File: src/rtl/ir_transmitter_if.sv
// Avalon-MM slave bus bundle for the NEC IR transmitter.
interface ir_transmitter_if;
  logic        avs_s1_cs_n;
  logic        avs_s1_address;
  logic        avs_s1_read;
  logic        avs_s1_write;
  logic [31:0] avs_s1_writedata;
  logic [31:0] avs_s1_readdata;
  logic        avs_s1_irq;

  modport master (
    output avs_s1_cs_n, avs_s1_address, avs_s1_read, avs_s1_write, avs_s1_writedata,
    input  avs_s1_readdata, avs_s1_irq
  );

  modport slave (
    input  avs_s1_cs_n, avs_s1_address, avs_s1_read, avs_s1_write, avs_s1_writedata,
    output avs_s1_readdata, avs_s1_irq
  );
endinterface

File: src/rtl/ir_transmitter.sv
// NEC-protocol IR transmitter: a DATA write launches a 32-bit frame
// (lead mark/space, 32 LSB-first pulse-distance bits, stop mark) on a
// carrier-modulated LED output. CTRL/STATUS register for irq/done/overrun.
module ir_transmitter #(
  parameter int unsigned UNIT_CYCLES  = 28125,
  parameter int unsigned CARRIER_HALF = 658
) (
  input  logic             csi_clk,
  input  logic             csi_reset_n,
  ir_transmitter_if.slave  avs_s1,
  output logic             coe_ir_tx
);

  localparam int unsigned UCW = (UNIT_CYCLES  > 1) ? $clog2(UNIT_CYCLES)  : 1;
  localparam int unsigned CCW = (CARRIER_HALF > 1) ? $clog2(CARRIER_HALF) : 1;

  localparam logic [2:0] IDLE       = 3'd0;
  localparam logic [2:0] LEAD_MARK  = 3'd1;
  localparam logic [2:0] LEAD_SPACE = 3'd2;
  localparam logic [2:0] BIT_MARK   = 3'd3;
  localparam logic [2:0] BIT_SPACE  = 3'd4;
  localparam logic [2:0] STOP_MARK  = 3'd5;

  logic [2:0]     state_q, state_d;
  logic [31:0]    frame_q, frame_d;
  logic [4:0]     bit_idx_q, bit_idx_d;
  logic [UCW-1:0] cyc_q, cyc_d;
  logic [4:0]     unit_q, unit_d;
  logic [CCW-1:0] car_q, car_d;
  logic           tx_q, tx_d;
  logic           done_q, done_d;
  logic           ovr_q, ovr_d;
  logic           irq_en_q, irq_en_d;

  logic       wr_data, wr_ctrl, rd;
  logic       busy, unit_end, state_end, entering, mark_d, done_set;
  logic [4:0] dur_units;

  assign wr_data  = ~avs_s1.avs_s1_cs_n & avs_s1.avs_s1_write & ~avs_s1.avs_s1_address;
  assign wr_ctrl  = ~avs_s1.avs_s1_cs_n & avs_s1.avs_s1_write &  avs_s1.avs_s1_address;
  assign rd       = ~avs_s1.avs_s1_cs_n & avs_s1.avs_s1_read;
  assign busy     = (state_q != IDLE);
  assign unit_end = (cyc_q == UCW'(UNIT_CYCLES - 1));

  // Length in units of the state currently being transmitted
  always_comb begin
    dur_units = 5'd1;
    case (state_q)
      LEAD_MARK:  dur_units = 5'd16;
      LEAD_SPACE: dur_units = 5'd8;
      BIT_SPACE:  dur_units = frame_q[bit_idx_q] ? 5'd3 : 5'd1;
      default:    dur_units = 5'd1;
    endcase
  end

  assign state_end = unit_end && (unit_q == dur_units - 5'd1);

  // Frame sequencing; a write while not IDLE (including the last STOP_MARK cycle) never starts a frame
  always_comb begin
    state_d   = state_q;
    frame_d   = frame_q;
    bit_idx_d = bit_idx_q;
    done_set  = 1'b0;
    case (state_q)
      IDLE: begin
        if (wr_data) begin
          state_d   = LEAD_MARK;
          frame_d   = avs_s1.avs_s1_writedata;
          bit_idx_d = '0;
        end
      end
      LEAD_MARK:  if (state_end) state_d = LEAD_SPACE;
      LEAD_SPACE: if (state_end) state_d = BIT_MARK;
      BIT_MARK:   if (state_end) state_d = BIT_SPACE;
      BIT_SPACE: begin
        if (state_end) begin
          bit_idx_d = bit_idx_q + 5'd1;
          state_d   = (bit_idx_q == 5'd31) ? STOP_MARK : BIT_MARK;
        end
      end
      STOP_MARK: begin
        if (state_end) begin
          state_d  = IDLE;
          done_set = 1'b1;
        end
      end
      default: state_d = IDLE;
    endcase
  end

  assign entering = (state_d != state_q);
  assign mark_d   = (state_d == LEAD_MARK) || (state_d == BIT_MARK) || (state_d == STOP_MARK);

  // Unit timing counters restart on every state entry
  always_comb begin
    cyc_d  = cyc_q;
    unit_d = unit_q;
    if (entering || !busy) begin
      cyc_d  = '0;
      unit_d = '0;
    end else if (unit_end) begin
      cyc_d  = '0;
      unit_d = unit_q + 5'd1;
    end else begin
      cyc_d  = cyc_q + UCW'(1);
    end
  end

  // Carrier generation; computed from the next state so the output register tracks state entry exactly
  always_comb begin
    car_d = car_q;
    tx_d  = tx_q;
    if (!mark_d) begin
      car_d = '0;
      tx_d  = 1'b0;
    end else if (entering) begin
      car_d = '0;
      tx_d  = 1'b1;
    end else if (car_q == CCW'(CARRIER_HALF - 1)) begin
      car_d = '0;
      tx_d  = ~tx_q;
    end else begin
      car_d = car_q + CCW'(1);
    end
  end

  // Sticky flags: a set in the same cycle as a clear wins
  always_comb begin
    irq_en_d = wr_ctrl ? avs_s1.avs_s1_writedata[8] : irq_en_q;
    done_d   = (done_q & ~(wr_ctrl & avs_s1.avs_s1_writedata[1])) | done_set;
    ovr_d    = (ovr_q  & ~(wr_ctrl & avs_s1.avs_s1_writedata[2])) | (wr_data & busy);
  end

  // State and datapath registers
  always_ff @(posedge csi_clk or negedge csi_reset_n) begin
    if (!csi_reset_n) begin
      state_q   <= IDLE;
      frame_q   <= '0;
      bit_idx_q <= '0;
      cyc_q     <= '0;
      unit_q    <= '0;
      car_q     <= '0;
      tx_q      <= 1'b0;
      done_q    <= 1'b0;
      ovr_q     <= 1'b0;
      irq_en_q  <= 1'b0;
    end else begin
      state_q   <= state_d;
      frame_q   <= frame_d;
      bit_idx_q <= bit_idx_d;
      cyc_q     <= cyc_d;
      unit_q    <= unit_d;
      car_q     <= car_d;
      tx_q      <= tx_d;
      done_q    <= done_d;
      ovr_q     <= ovr_d;
      irq_en_q  <= irq_en_d;
    end
  end

  // Zero-latency read mux; all sources are registers, so it reads 0 under reset
  always_comb begin
    avs_s1.avs_s1_readdata = '0;
    if (rd) begin
      if (avs_s1.avs_s1_address)
        avs_s1.avs_s1_readdata = {23'd0, irq_en_q, 5'd0, ovr_q, done_q, busy};
      else
        avs_s1.avs_s1_readdata = frame_q;
    end
  end

  assign avs_s1.avs_s1_irq = done_q & irq_en_q;
  assign coe_ir_tx         = tx_q;

endmodule

File: src/flat_wrapper.sv
// flat-port wrapper written by rule: the top's interface ports become plain ports
module ir_transmitter_flat 
#(
  parameter int unsigned UNIT_CYCLES  = 28125,
  parameter int unsigned CARRIER_HALF = 658
)
  (csi_clk, csi_reset_n, coe_ir_tx, avs_s1_avs_s1_cs_n, avs_s1_avs_s1_address, avs_s1_avs_s1_read, avs_s1_avs_s1_write, avs_s1_avs_s1_writedata, avs_s1_avs_s1_readdata, avs_s1_avs_s1_irq);
  ir_transmitter_if avs_s1_i ();
  input  logic csi_clk;
  input  logic csi_reset_n;
  output logic coe_ir_tx;
  input wire logic [$bits(avs_s1_i.avs_s1_cs_n)-1:0] avs_s1_avs_s1_cs_n;
  input wire logic [$bits(avs_s1_i.avs_s1_address)-1:0] avs_s1_avs_s1_address;
  input wire logic [$bits(avs_s1_i.avs_s1_read)-1:0] avs_s1_avs_s1_read;
  input wire logic [$bits(avs_s1_i.avs_s1_write)-1:0] avs_s1_avs_s1_write;
  input wire logic [$bits(avs_s1_i.avs_s1_writedata)-1:0] avs_s1_avs_s1_writedata;
  output wire logic [$bits(avs_s1_i.avs_s1_readdata)-1:0] avs_s1_avs_s1_readdata;
  output wire logic [$bits(avs_s1_i.avs_s1_irq)-1:0] avs_s1_avs_s1_irq;
  assign avs_s1_i.avs_s1_cs_n = avs_s1_avs_s1_cs_n;
  assign avs_s1_i.avs_s1_address = avs_s1_avs_s1_address;
  assign avs_s1_i.avs_s1_read = avs_s1_avs_s1_read;
  assign avs_s1_i.avs_s1_write = avs_s1_avs_s1_write;
  assign avs_s1_i.avs_s1_writedata = avs_s1_avs_s1_writedata;
  assign avs_s1_avs_s1_readdata = avs_s1_i.avs_s1_readdata;
  assign avs_s1_avs_s1_irq = avs_s1_i.avs_s1_irq;
  ir_transmitter #(.UNIT_CYCLES(UNIT_CYCLES), .CARRIER_HALF(CARRIER_HALF)) u_core (.csi_clk(csi_clk), .csi_reset_n(csi_reset_n), .avs_s1(avs_s1_i), .coe_ir_tx(coe_ir_tx));
endmodule
File: config.mk
export PLATFORM = asap7
export DESIGN_NAME = ir_transmitter_flat
export DESIGN_NICKNAME = d
export VERILOG_FILES = /design/src/rtl/ir_transmitter_if.sv /design/src/rtl/ir_transmitter.sv /design/src/flat_wrapper.sv
export SDC_FILE = /design/constraint.sdc
export NUM_CORES = 1
export LEC_CHECK = 0
export BUFFER_PORTS_ARGS = -buffer_cell BUFx3_ASAP7_75t_R
export CORE_UTILIZATION = 52
export CORNER = WC
export DETAILED_ROUTE_END_ITERATION = 8
export GPL_TIMING_DRIVEN = 0
export PLACE_DENSITY = 0.78
export SYNTH_ARGS = -nofsm -noshare
export SYNTH_HDL_FRONTEND = slang
export SYNTH_SLANG_ARGS = --single-unit
export TNS_END_PERCENT = 10
File: constraint.sdc
# times in ps, capacitances in fF
create_clock -name csi_clk -period 620 [get_ports csi_clk]
set_input_delay 93 -clock csi_clk [delete_from_list [all_inputs] [get_ports csi_clk]]
set_output_delay 93 -clock csi_clk [all_outputs]
set_load 1 [all_outputs]
==> results.cfg, run 1 <==
[synth]
synth_ff_type = DFFASRHQNx1
synth_area_leaders = DFFASRHQNx1, AND3x1, NAND2x1
avgSynthCellArea_um2 = 0.1370
ys_types = 34
yosysWarningCount = 1
ys_ff_latch = 74
syn_inst = 463
ys_seq_area_frac = 0.4422
yosysTopAreaCell = DFFASRHQNx1
synthArstFlopShare = 1.000
synth_area_um2 = 63.44
yosys.area.top_type_share = 0.4422

[finish]
num_antenna_cells = 0
num-nets-final = 684
final_util = 0.6737
syn2layout_area_growth_pct = 26.34
instances_no_fill = 731
layout-drive-gt1-share = 0.3748
final_common_cell = BUFx3
final_cell_mix = BUFx3, DFFASRHQNx1, TIEHIx1, BUFx2, NAND2x1

[setup_path]
worst-path-stages = 10
worst_path_max_delay_cell = DFFASRHQNx1
critPathKind = reg -> reg
path_cells = OR4x1 -> OR5x1 -> OR5x1 -> BUFx3 -> NOR3x1 -> AND3x1 -> OA31x2 -> OA211x2 -> BUFx6f -> AND4x1
cp-end-kind = flip-flop
start_kind = flip-flop
critPathBufInv = 2
critPathTopFamily = simple AND/OR/NAND/NOR gates
rr_worst_depth = 10
cp_common_cell = OR5x1
cp_max_fo = 5
slowest_delay_ps = 106
cp_data_required_time_ps = 685
crit_arrival_ps = 685

[pwr]
p_int_uw = 225.7
clkPwrFrac = 0.211
peakVddDrop_uv = 3250
switching_share = 0.3490
leakagePower_uw = 0.9212
p_comb_frac = 0.351
seqPwrFrac = 0.439
p_per_area_mw_per_mm2 = 4343
p_sw_uw = 121.5

[place]
hpwlAfterDp_um = 1003
placed_cells = 689
port_buffers = 71
place_ws_ps = -36.35
place_congestion = 0.5713

[clock_network]
clk_pin_slew_ps = 40
cts_root_buffer = BUFx4
cts_tree = built
cts_buffer_depth = 2
cts_sinks = 74
cts_htree_levels = 3
numCtsBuffers = 9
clkLatencyLatePin_ps = 95

[routing]
wirelength_um = 1330
dr.pass1.iters = 2
wl_per_cell_um = 1.819
vias = 4974
ant_nets = 0
drc_errors = 0
vias_per_cell = 6.804
drtIter0Drc = 120

[worst_hold_path]
hp-class = in -> reg
hold_depth = 2

[global_routing]
grt_most_used_layer = M2
grt_max_degree = 29
first_global_vias = 4488
grt_pass1_wl_um = 2102
m4_usage = 0.02857
use_m2 = 0.2248
grt_util_all_layers = 0.09584
overflow = 0
gr-usage-m3 = 0.1915

[sta]
hold_viol = 0
drv_slew = 0
setup_viol = 0
final.setup_skew_ps = 6.825
max_freq_mhz = 1614
tightestPinTransition_ps = 113.8
rsz0062_at_grt = true
post-route-period-util = 0.9990
fin_ws_ps = 0.5899
slew_headroom = 0.6444
min_period_ps = 619.4

[die]
ioPinCount = 72
rows = 40
dieArea_um2 = 170.2
core_area_um2 = 119.0
initial_core_util = 0.5332
die_h_um = 13.05
die_x_um = 13.05

[status]
outcome = complete, no violations

[flow_run]
cap_violations = 0
[cell families after synthesis]
logic type,after synthesis,synth area share
compound gates,89,0.1524
xor+xnor,11,0.02781
buf+inv,75,0.07079
flops,74,0.4422
other cells,1,0.0006895
simple gates,213,0.3061
[through the flow]
stage / area (um2) / hold WS, ps / setup TNS (ps) / total power (uW)
finish: 80.15 / 10.98 / 0 / 348.1
global route: 80.15 / 7.562 / -98.30 / 360.9
CTS: 78.92 / 9.658 / -39.48 / 341.3
detailed placement: 75.82 / 94.96 / -533.1 / 268.9
global placement: 75.17 / 94.49 / -311.5 / 265.6
floorplan: 66.63 / 64.75 / -5.077 / 241.6
[final timing paths]
path / from / endpoint / slack [ps]
max in group asynchronous: csi_reset_n / u_core.frame_q[26] / 450
hold / removal: avs_s1_avs_s1_address / u_core.ovr_q / 11
min in group asynchronous: csi_reset_n / u_core.ovr_q / 22
setup reg to reg: u_core.cyc_q[11] / u_core.car_q[5] / 0.6
hold reg to reg: u_core.ovr_q / u_core.ovr_q / 94
setup / recovery: u_core.cyc_q[11] / u_core.car_q[5] / 0.6
[sequential cells by signal (all words and copies together), names as in the netlist]
signal            count
u_core.frame_q       32
u_core.cyc_q         15
u_core.car_q         10
u_core.bit_idx_q      5
u_core.unit_q         5
u_core.state_q        3
u_core.coe_ir_tx      1
u_core.done_q         1
u_core.irq_en_q       1
u_core.ovr_q          1
[worst register-to-register path, stage delays in order, from the launching register on]
cell	delay, ps
DFFASRHQNx1	106
OR4x1	65
OR5x1	60
OR5x1	88
BUFx3	38
NOR3x1	23
AND3x1	44
OA31x2	39
OA211x2	49
BUFx6f	33
AND4x1	44
[layer usage]
metal  part of all wire  routed length (um)
M5                0.031                  41
M3                 0.50                 666
M7                    0                   0
M6                    0                   0
M2                 0.35                 460
M4                 0.12                 161
[power by group through the flow]
stage	Clock [uW]	Combinational, uW	Sequential, uW
3_5_place_dp	0	112	157
4_1_cts	74.4	113	154
5_1_grt	77.8	129	154
6_report	73.4	122	153
2_1_floorplan	0	89.5	152
3_3_place_gp	0	109	156
[cells in the mapped netlist (2+ instances only)]
library cell	number
NOR3x1	2
BUFx2	27
OR4x1	12
BUFx6f	3
AND3x1	46
OR2x2	15
OA21x2	8
AO32x1	2
AO21x1	37
OA33x2	4
AOI21x1	2
NAND2x1	45
AND4x1	7
INVx1	43
NAND3x1	3
AND2x2	27
OAI21x1	5
OR5x1	4
XNOR2x2	4
OR3x1	15
XOR2x2	7
DFFASRHQNx1	74
NOR2x1	36
OA211x2	25
[area by class of cell]
class / count / area, um2
clock inverter: 6 / 0.7873
tap: 80 / 2.333
sequential: 74 / 28.05
timing repair buffer: 100 / 8.923
clock buffer: 10 / 1.123
inverter: 43 / 1.881
tie: 74 / 3.237
buffer: 30 / 2.610
multi-input combinational: 314 / 31.20
fill: 625 / 38.83
[repair_timing]
| item | 4_1_cts | 5_1_grt |
|---|---|---|
| pin swaps | 13 | 7 |
| hold buffers | 1 | 0 |
| cloned | 1 | 2 |
| resized for setup | 9 | 9 |
| hold endpoints to repair | 1 | 0 |
| setup buffers | 13 | 11 |
| setup endpoints to repair | 34 | 30 |
(Power assumes the default switching activity.)
==> run 2, diff against run 1 <==
- CORE_ASPECT_RATIO: unset -> 1.2
==> results.cfg, run 2 (synthesis gave the netlist of run 1 again) <==
[setup_path]
critPathKind = reg -> reg
cp_data_required_time_ps = 683
r2r_start = u_core.cyc_q[3]
critical_path.startpoint = u_core.cyc_q[3]
r2r_setup_slack_ps = -9
start_kind = flip-flop
cp-end-kind = flip-flop
cp_max_fo = 7
crit_arrival_ps = 692

[routing]
wl_per_cell_um = 1.810
drtIter0Drc = 154
dr.pass1.iters = 4
vias_per_cell = 6.588
ant_nets = 0
wirelength_um = 1327
vias = 4829
wl_m2_um = 457
wl_m4_um = 104
routed-wl-m3_um = 713
drc_errors = 0

[clock_network]
cts_buffer_depth = 2
cts_sinks = 74
numCtsBuffers = 9
cts_tree = built
cts_root_buffer = BUFx4
clkLatencyLatePin_ps = 93
cts_htree_levels = 3
clk_pin_slew_ps = 36

[pwr]
peakVddDrop_uv = 1707
p_per_area_mw_per_mm2 = 4304
leakagePower_uw = 0.9059
power_uw = 341.6

[finish]
layout-drive-gt1-share = 0.3659
n_fill_cell = 652
final_cell_mix = BUFx3, DFFASRHQNx1, TIEHIx1, NAND2x1, AND3x1
syn2layout_area_growth_pct = 25.12
num-nets-final = 678
regMostFlops = u_core.frame_q
num_antenna_cells = 0
final_common_cell = BUFx3
largest_reg_flops = 32
largest_registers = u_core.frame_q (32), u_core.cyc_q (15), u_core.car_q (10)

[die]
dieArea_um2 = 170.3
die_h_um = 14.10
initial_core_util = 0.5316
die_x_um = 12.08
core_area_um2 = 119.3
rows = 44
ioPinCount = 72

[global_routing]
grt_max_degree = 31
grt_util_all_layers = 0.09626
first_global_vias = 4568
grt_pass1_wl_um = 2155
overflow = 0

[worst_hold_path]
hp-class = in -> reg
min_from = avs_s1_avs_s1_address

[sta]
drv_slew = 0
max_freq_mhz = 1590
slew_headroom = 0.6644
min_period_ps = 628.8
tightestPinTransition_ps = 107.4
hold_viol = 0
post-route-period-util = 1.014
whs_ps = 16.01
final.setup.tns_ps = -28.01
final.setup_skew_ps = 6.852
fin_ws_ps = -8.839
setup_viol = 11
rsz0062_at_grt = true

[status]
outcome = complete, but fails checks
violations = negative setup slack

[place]
place_ws_ps = -34.90
hpwlAfterDp_um = 1004
place_congestion = 0.5649
port_buffers = 71

[flow_run]
cap_violations = 0
## run 2: cell types whose count changed in the layout (fill, tap and decap cells not counted), sizes merged
| cell | change |
|---|---|
| AND2 | -1 |
| INV | -1 |
| CKINVDC | -1 |
| BUF | -3 |
## run 2: layout make-up
| class | instances | area [um2] | area share |
|---|---|---|---|
| plain buffers | 30 | 2.595 | 0.03270 |
| clock buffers | 12 | 1.341 | 0.01690 |
| clock inverters | 4 | 0.3062 | 0.003857 |
| inverters | 43 | 1.881 | 0.02370 |
| multi-input cells | 313 | 30.88 | 0.3891 |
| flip-flops and latches | 74 | 28.05 | 0.3534 |
| well taps | 88 | 2.566 | 0.03233 |
| tie cells | 74 | 3.237 | 0.04078 |
| repair buffers | 95 | 8.515 | 0.1073 |
## run 2: timing repair
item                                    CTS  global route
gates resized for setup                   8             2
gates cloned                              0             1
pin swaps                                10            10
hold buffers                              0             1
endpoints found under the setup margin   34            33
setup buffers                            17             3
hold endpoints to repair                  0             1
## run 2: through the flow
| stage | area (um2) | std cells | utilization |
|---|---|---|---|
| 4_1_cts | 79.21 | 730 | 0.6639 |
| 5_1_grt | 79.37 | 733 | 0.6652 |
| 3_5_place_dp | 76.05 | 697 | 0.6373 |
| 3_3_place_gp | 75.41 | 695 | 0.6320 |
| 2_1_floorplan | 66.63 | 536 | - |
| 6_report | 79.37 | 733 | 0.6652 |
## run 2: metal layers
metal / vias up / GRT usage / share of wire
M5: 0 / 0.03043 / 0.039
M2: 2627 / 0.2027 / 0.34
M6: 0 / 0 / 0
M7: - / 0 / 0
M4: 55 / 0.02064 / 0.078
M1: 1854 / - / -
M3: 293 / 0.2125 / 0.54
## run 2: worst max-delay path: stages, from the launching register on
cell,delay [ps]
DFFASRHQNx1,117
OR4x1,62
OR5x1,66
OR5x1,95
OR3x1,63
NOR2x1,42
AND3x2,69
AND4x1,52
OA21x2,33
## run 2: worst paths after layout
| check | end | cells after the start |
|---|---|---|
| min in group asynchronous | u_core.irq_en_q | 2 |
| max in group asynchronous | u_core.frame_q[20] | 4 |
| worst min register to register | u_core.ovr_q | 1 |
| worst min-delay path | u_core.ovr_q | 2 |
| worst max-delay path | u_core.bit_idx_q[3] | 8 |
| worst max register to register | u_core.bit_idx_q[3] | 8 |
## run 2: power breakdown
part / leakage [uW] / total (uW) / internal (uW) / switching, uW
clock network: 0.0270 / 71.1 / 32.3 / 38.8
logic: 0.724 / 118 / 66.1 / 51.5
registers: 0.155 / 152 / 126 / 25.7
==> run 3, diff against run 2 <==
- CELL_PAD_IN_SITES_DETAIL_PLACEMENT: unset -> 1
- CELL_PAD_IN_SITES_GLOBAL_PLACEMENT: unset -> 1
- CORE_UTILIZATION: 52 -> 42
- PLACE_DENSITY: 0.78 -> unset
- PLACE_DENSITY_LB_ADDON: unset -> 0.1
==> results.cfg, run 3 (synthesis gave the netlist of run 1 again) <==
[status]
outcome = complete, but fails checks
violations = negative setup slack

[setup_path]
critPathKind = reg -> reg
rr_worst_depth = 10
critical_path.startpoint = u_core.cyc_q[7]
start_kind = flip-flop
r2r_setup_slack_ps = -7
r2r_end = u_core.car_q[2]
r2r_start = u_core.cyc_q[7]
crit_arrival_ps = 691
cp-end-kind = flip-flop
cp_max_fo = 5
cp_data_required_time_ps = 684

[routing]
drc_errors = 0
drtIter0Drc = 89
wl_per_cell_um = 1.931
ant_nets = 0
vias_per_cell = 6.459
wirelength_um = 1446
dr.pass1.iters = 4
vias = 4838

[sta]
final.setup_skew_ps = 7.969
setup_viol = 6
rsz0062_at_grt = true
tightestPinTransition_ps = 103.9
hold_viol = 0
slew_headroom = 0.6752
drv_slew = 0
max_freq_mhz = 1596
post-route-period-util = 1.011
min_period_ps = 626.5
fin_ws_ps = -6.539

[pwr]
power_uw = 343.8
leakagePower_uw = 0.9279
peakVddDrop_uv = 2200
p_per_area_mw_per_mm2 = 4264

[die]
initial_core_util = 0.4290
core_area_um2 = 147.9
dieArea_um2 = 204.4
die_x_um = 13.22
rows = 49
die_h_um = 15.46
ioPinCount = 72

[clock_network]
cts_root_buffer = BUFx4
clkLatencyLatePin_ps = 95
numCtsBuffers = 9
cts_htree_levels = 3
cts_sinks = 74
cts_tree = built
clk_pin_slew_ps = 38
cts_buffer_depth = 2

[finish]
syn2layout_area_growth_pct = 27.10
n_fill_cell = 1067
largest_reg_flops = 32
largest_registers = u_core.frame_q (32), u_core.cyc_q (15), u_core.car_q (10)
final_common_cell = BUFx3
final_cell_mix = BUFx3, DFFASRHQNx1, TIEHIx1, BUFx2
layout-drive-gt1-share = 0.3733
num_antenna_cells = 0
num-nets-final = 684
regMostFlops = u_core.frame_q

[place]
hpwlAfterDp_um = 1084
place_ws_ps = -39.02
port_buffers = 71
place_congestion = 0.5339

[global_routing]
grt_pass1_wl_um = 2317
first_global_vias = 4845
grt_max_degree = 39
grt_util_all_layers = 0.08697
overflow = 0

[worst_hold_path]
hp-class = in -> async

[flow_run]
cap_violations = 0
## run 3: cell types whose count changed in the layout (fill, tap and decap cells not counted)
cell / before / now
BUFx3: 77 / 78
CKINVDCx5p33: 0 / 1
NOR3x1: 2 / 1
INVx6: 0 / 2
AND2x4: 0 / 1
BUFx2: 43 / 46
NOR3x2: 0 / 1
BUFx10: 0 / 1
BUFx4f: 1 / 0
BUFx4: 9 / 10
AND2x2: 27 / 26
BUFx6f: 2 / 3
BUFx8: 2 / 0
INVx3: 3 / 2
## run 3: cell type report
cell class / instances / area, um2 / share of cell area
tie: 74 / 3.237 / 0.04014
buffer: 31 / 2.668 / 0.03309
clock inverter: 6 / 0.7873 / 0.009765
sequential: 74 / 28.05 / 0.3479
clock buffer: 10 / 1.123 / 0.01392
tap: 98 / 2.858 / 0.03544
inverter: 43 / 1.881 / 0.02333
timing repair buffer: 100 / 8.952 / 0.1110
multi-input combinational: 313 / 31.07 / 0.3854
## run 3: how the worst max path moves through the flow
stage               slack, ps          endpoint
floorplan                  -5  u_core.coe_ir_tx
global placement          -34  u_core.coe_ir_tx
detailed placement        -39  u_core.coe_ir_tx
CTS                        -4   u_core.car_q[2]
global route              -22   u_core.car_q[2]
finish                     -7   u_core.car_q[2]
## run 3: layer usage
metal | vias up | track usage | share of wire | routed length, um
M7 | - | 0 | 0 | 0
M6 | 0 | 0 | 0 | 0
M5 | 0 | 0.03413 | 0.042 | 61
M4 | 58 | 0.01525 | 0.045 | 65
M3 | 199 | 0.1965 | 0.55 | 797
M2 | 2716 | 0.1752 | 0.36 | 521
M1 | 1865 | - | - | -
## run 3: repair_timing
item	4_1_cts	5_1_grt
setup buffers	19	6
cloned	0	1
hold buffers	1	0
endpoints found under the setup margin	37	36
pin swaps	10	12
gates resized for setup	6	7
hold endpoints to repair	1	0
## run 3: report_power, final
| group | total [uW] | leakage, uW | internal, uW | switching (uW) |
|---|---|---|---|---|
| Sequential | 153 | 0.155 | 126 | 26.5 |
| Combinational | 117 | 0.744 | 64.7 | 51.7 |
| Clock | 73.7 | 0.0288 | 30.4 | 43.3 |
## run 3: stage by stage
stage | util | cells | hold slack, ps | TNS [ps] | cell area (um2)
after global placement | 0.5119 | 705 | 93.71 | -338.9 | 75.70
after detailed placement | 0.5163 | 707 | 94.94 | -502.5 | 76.36
after floorplan | - | 536 | 64.75 | -5.077 | 66.63
after CTS | 0.5397 | 742 | 10.07 | -16.59 | 79.81
final | 0.5452 | 749 | 13.81 | -25.82 | 80.63
after global routing | 0.5452 | 749 | 5.948 | -320.2 | 80.63
## run 3: worst max-delay path, cell delays in order, from the launching register on
cell,delay (ps)
DFFASRHQNx1,113
OR4x1,62
OR5x1,61
OR5x1,89
BUFx3,40
NOR3x2,21
AND3x1,44
OA31x2,39
OA211x2,51
BUFx6f,34
AND4x1,42
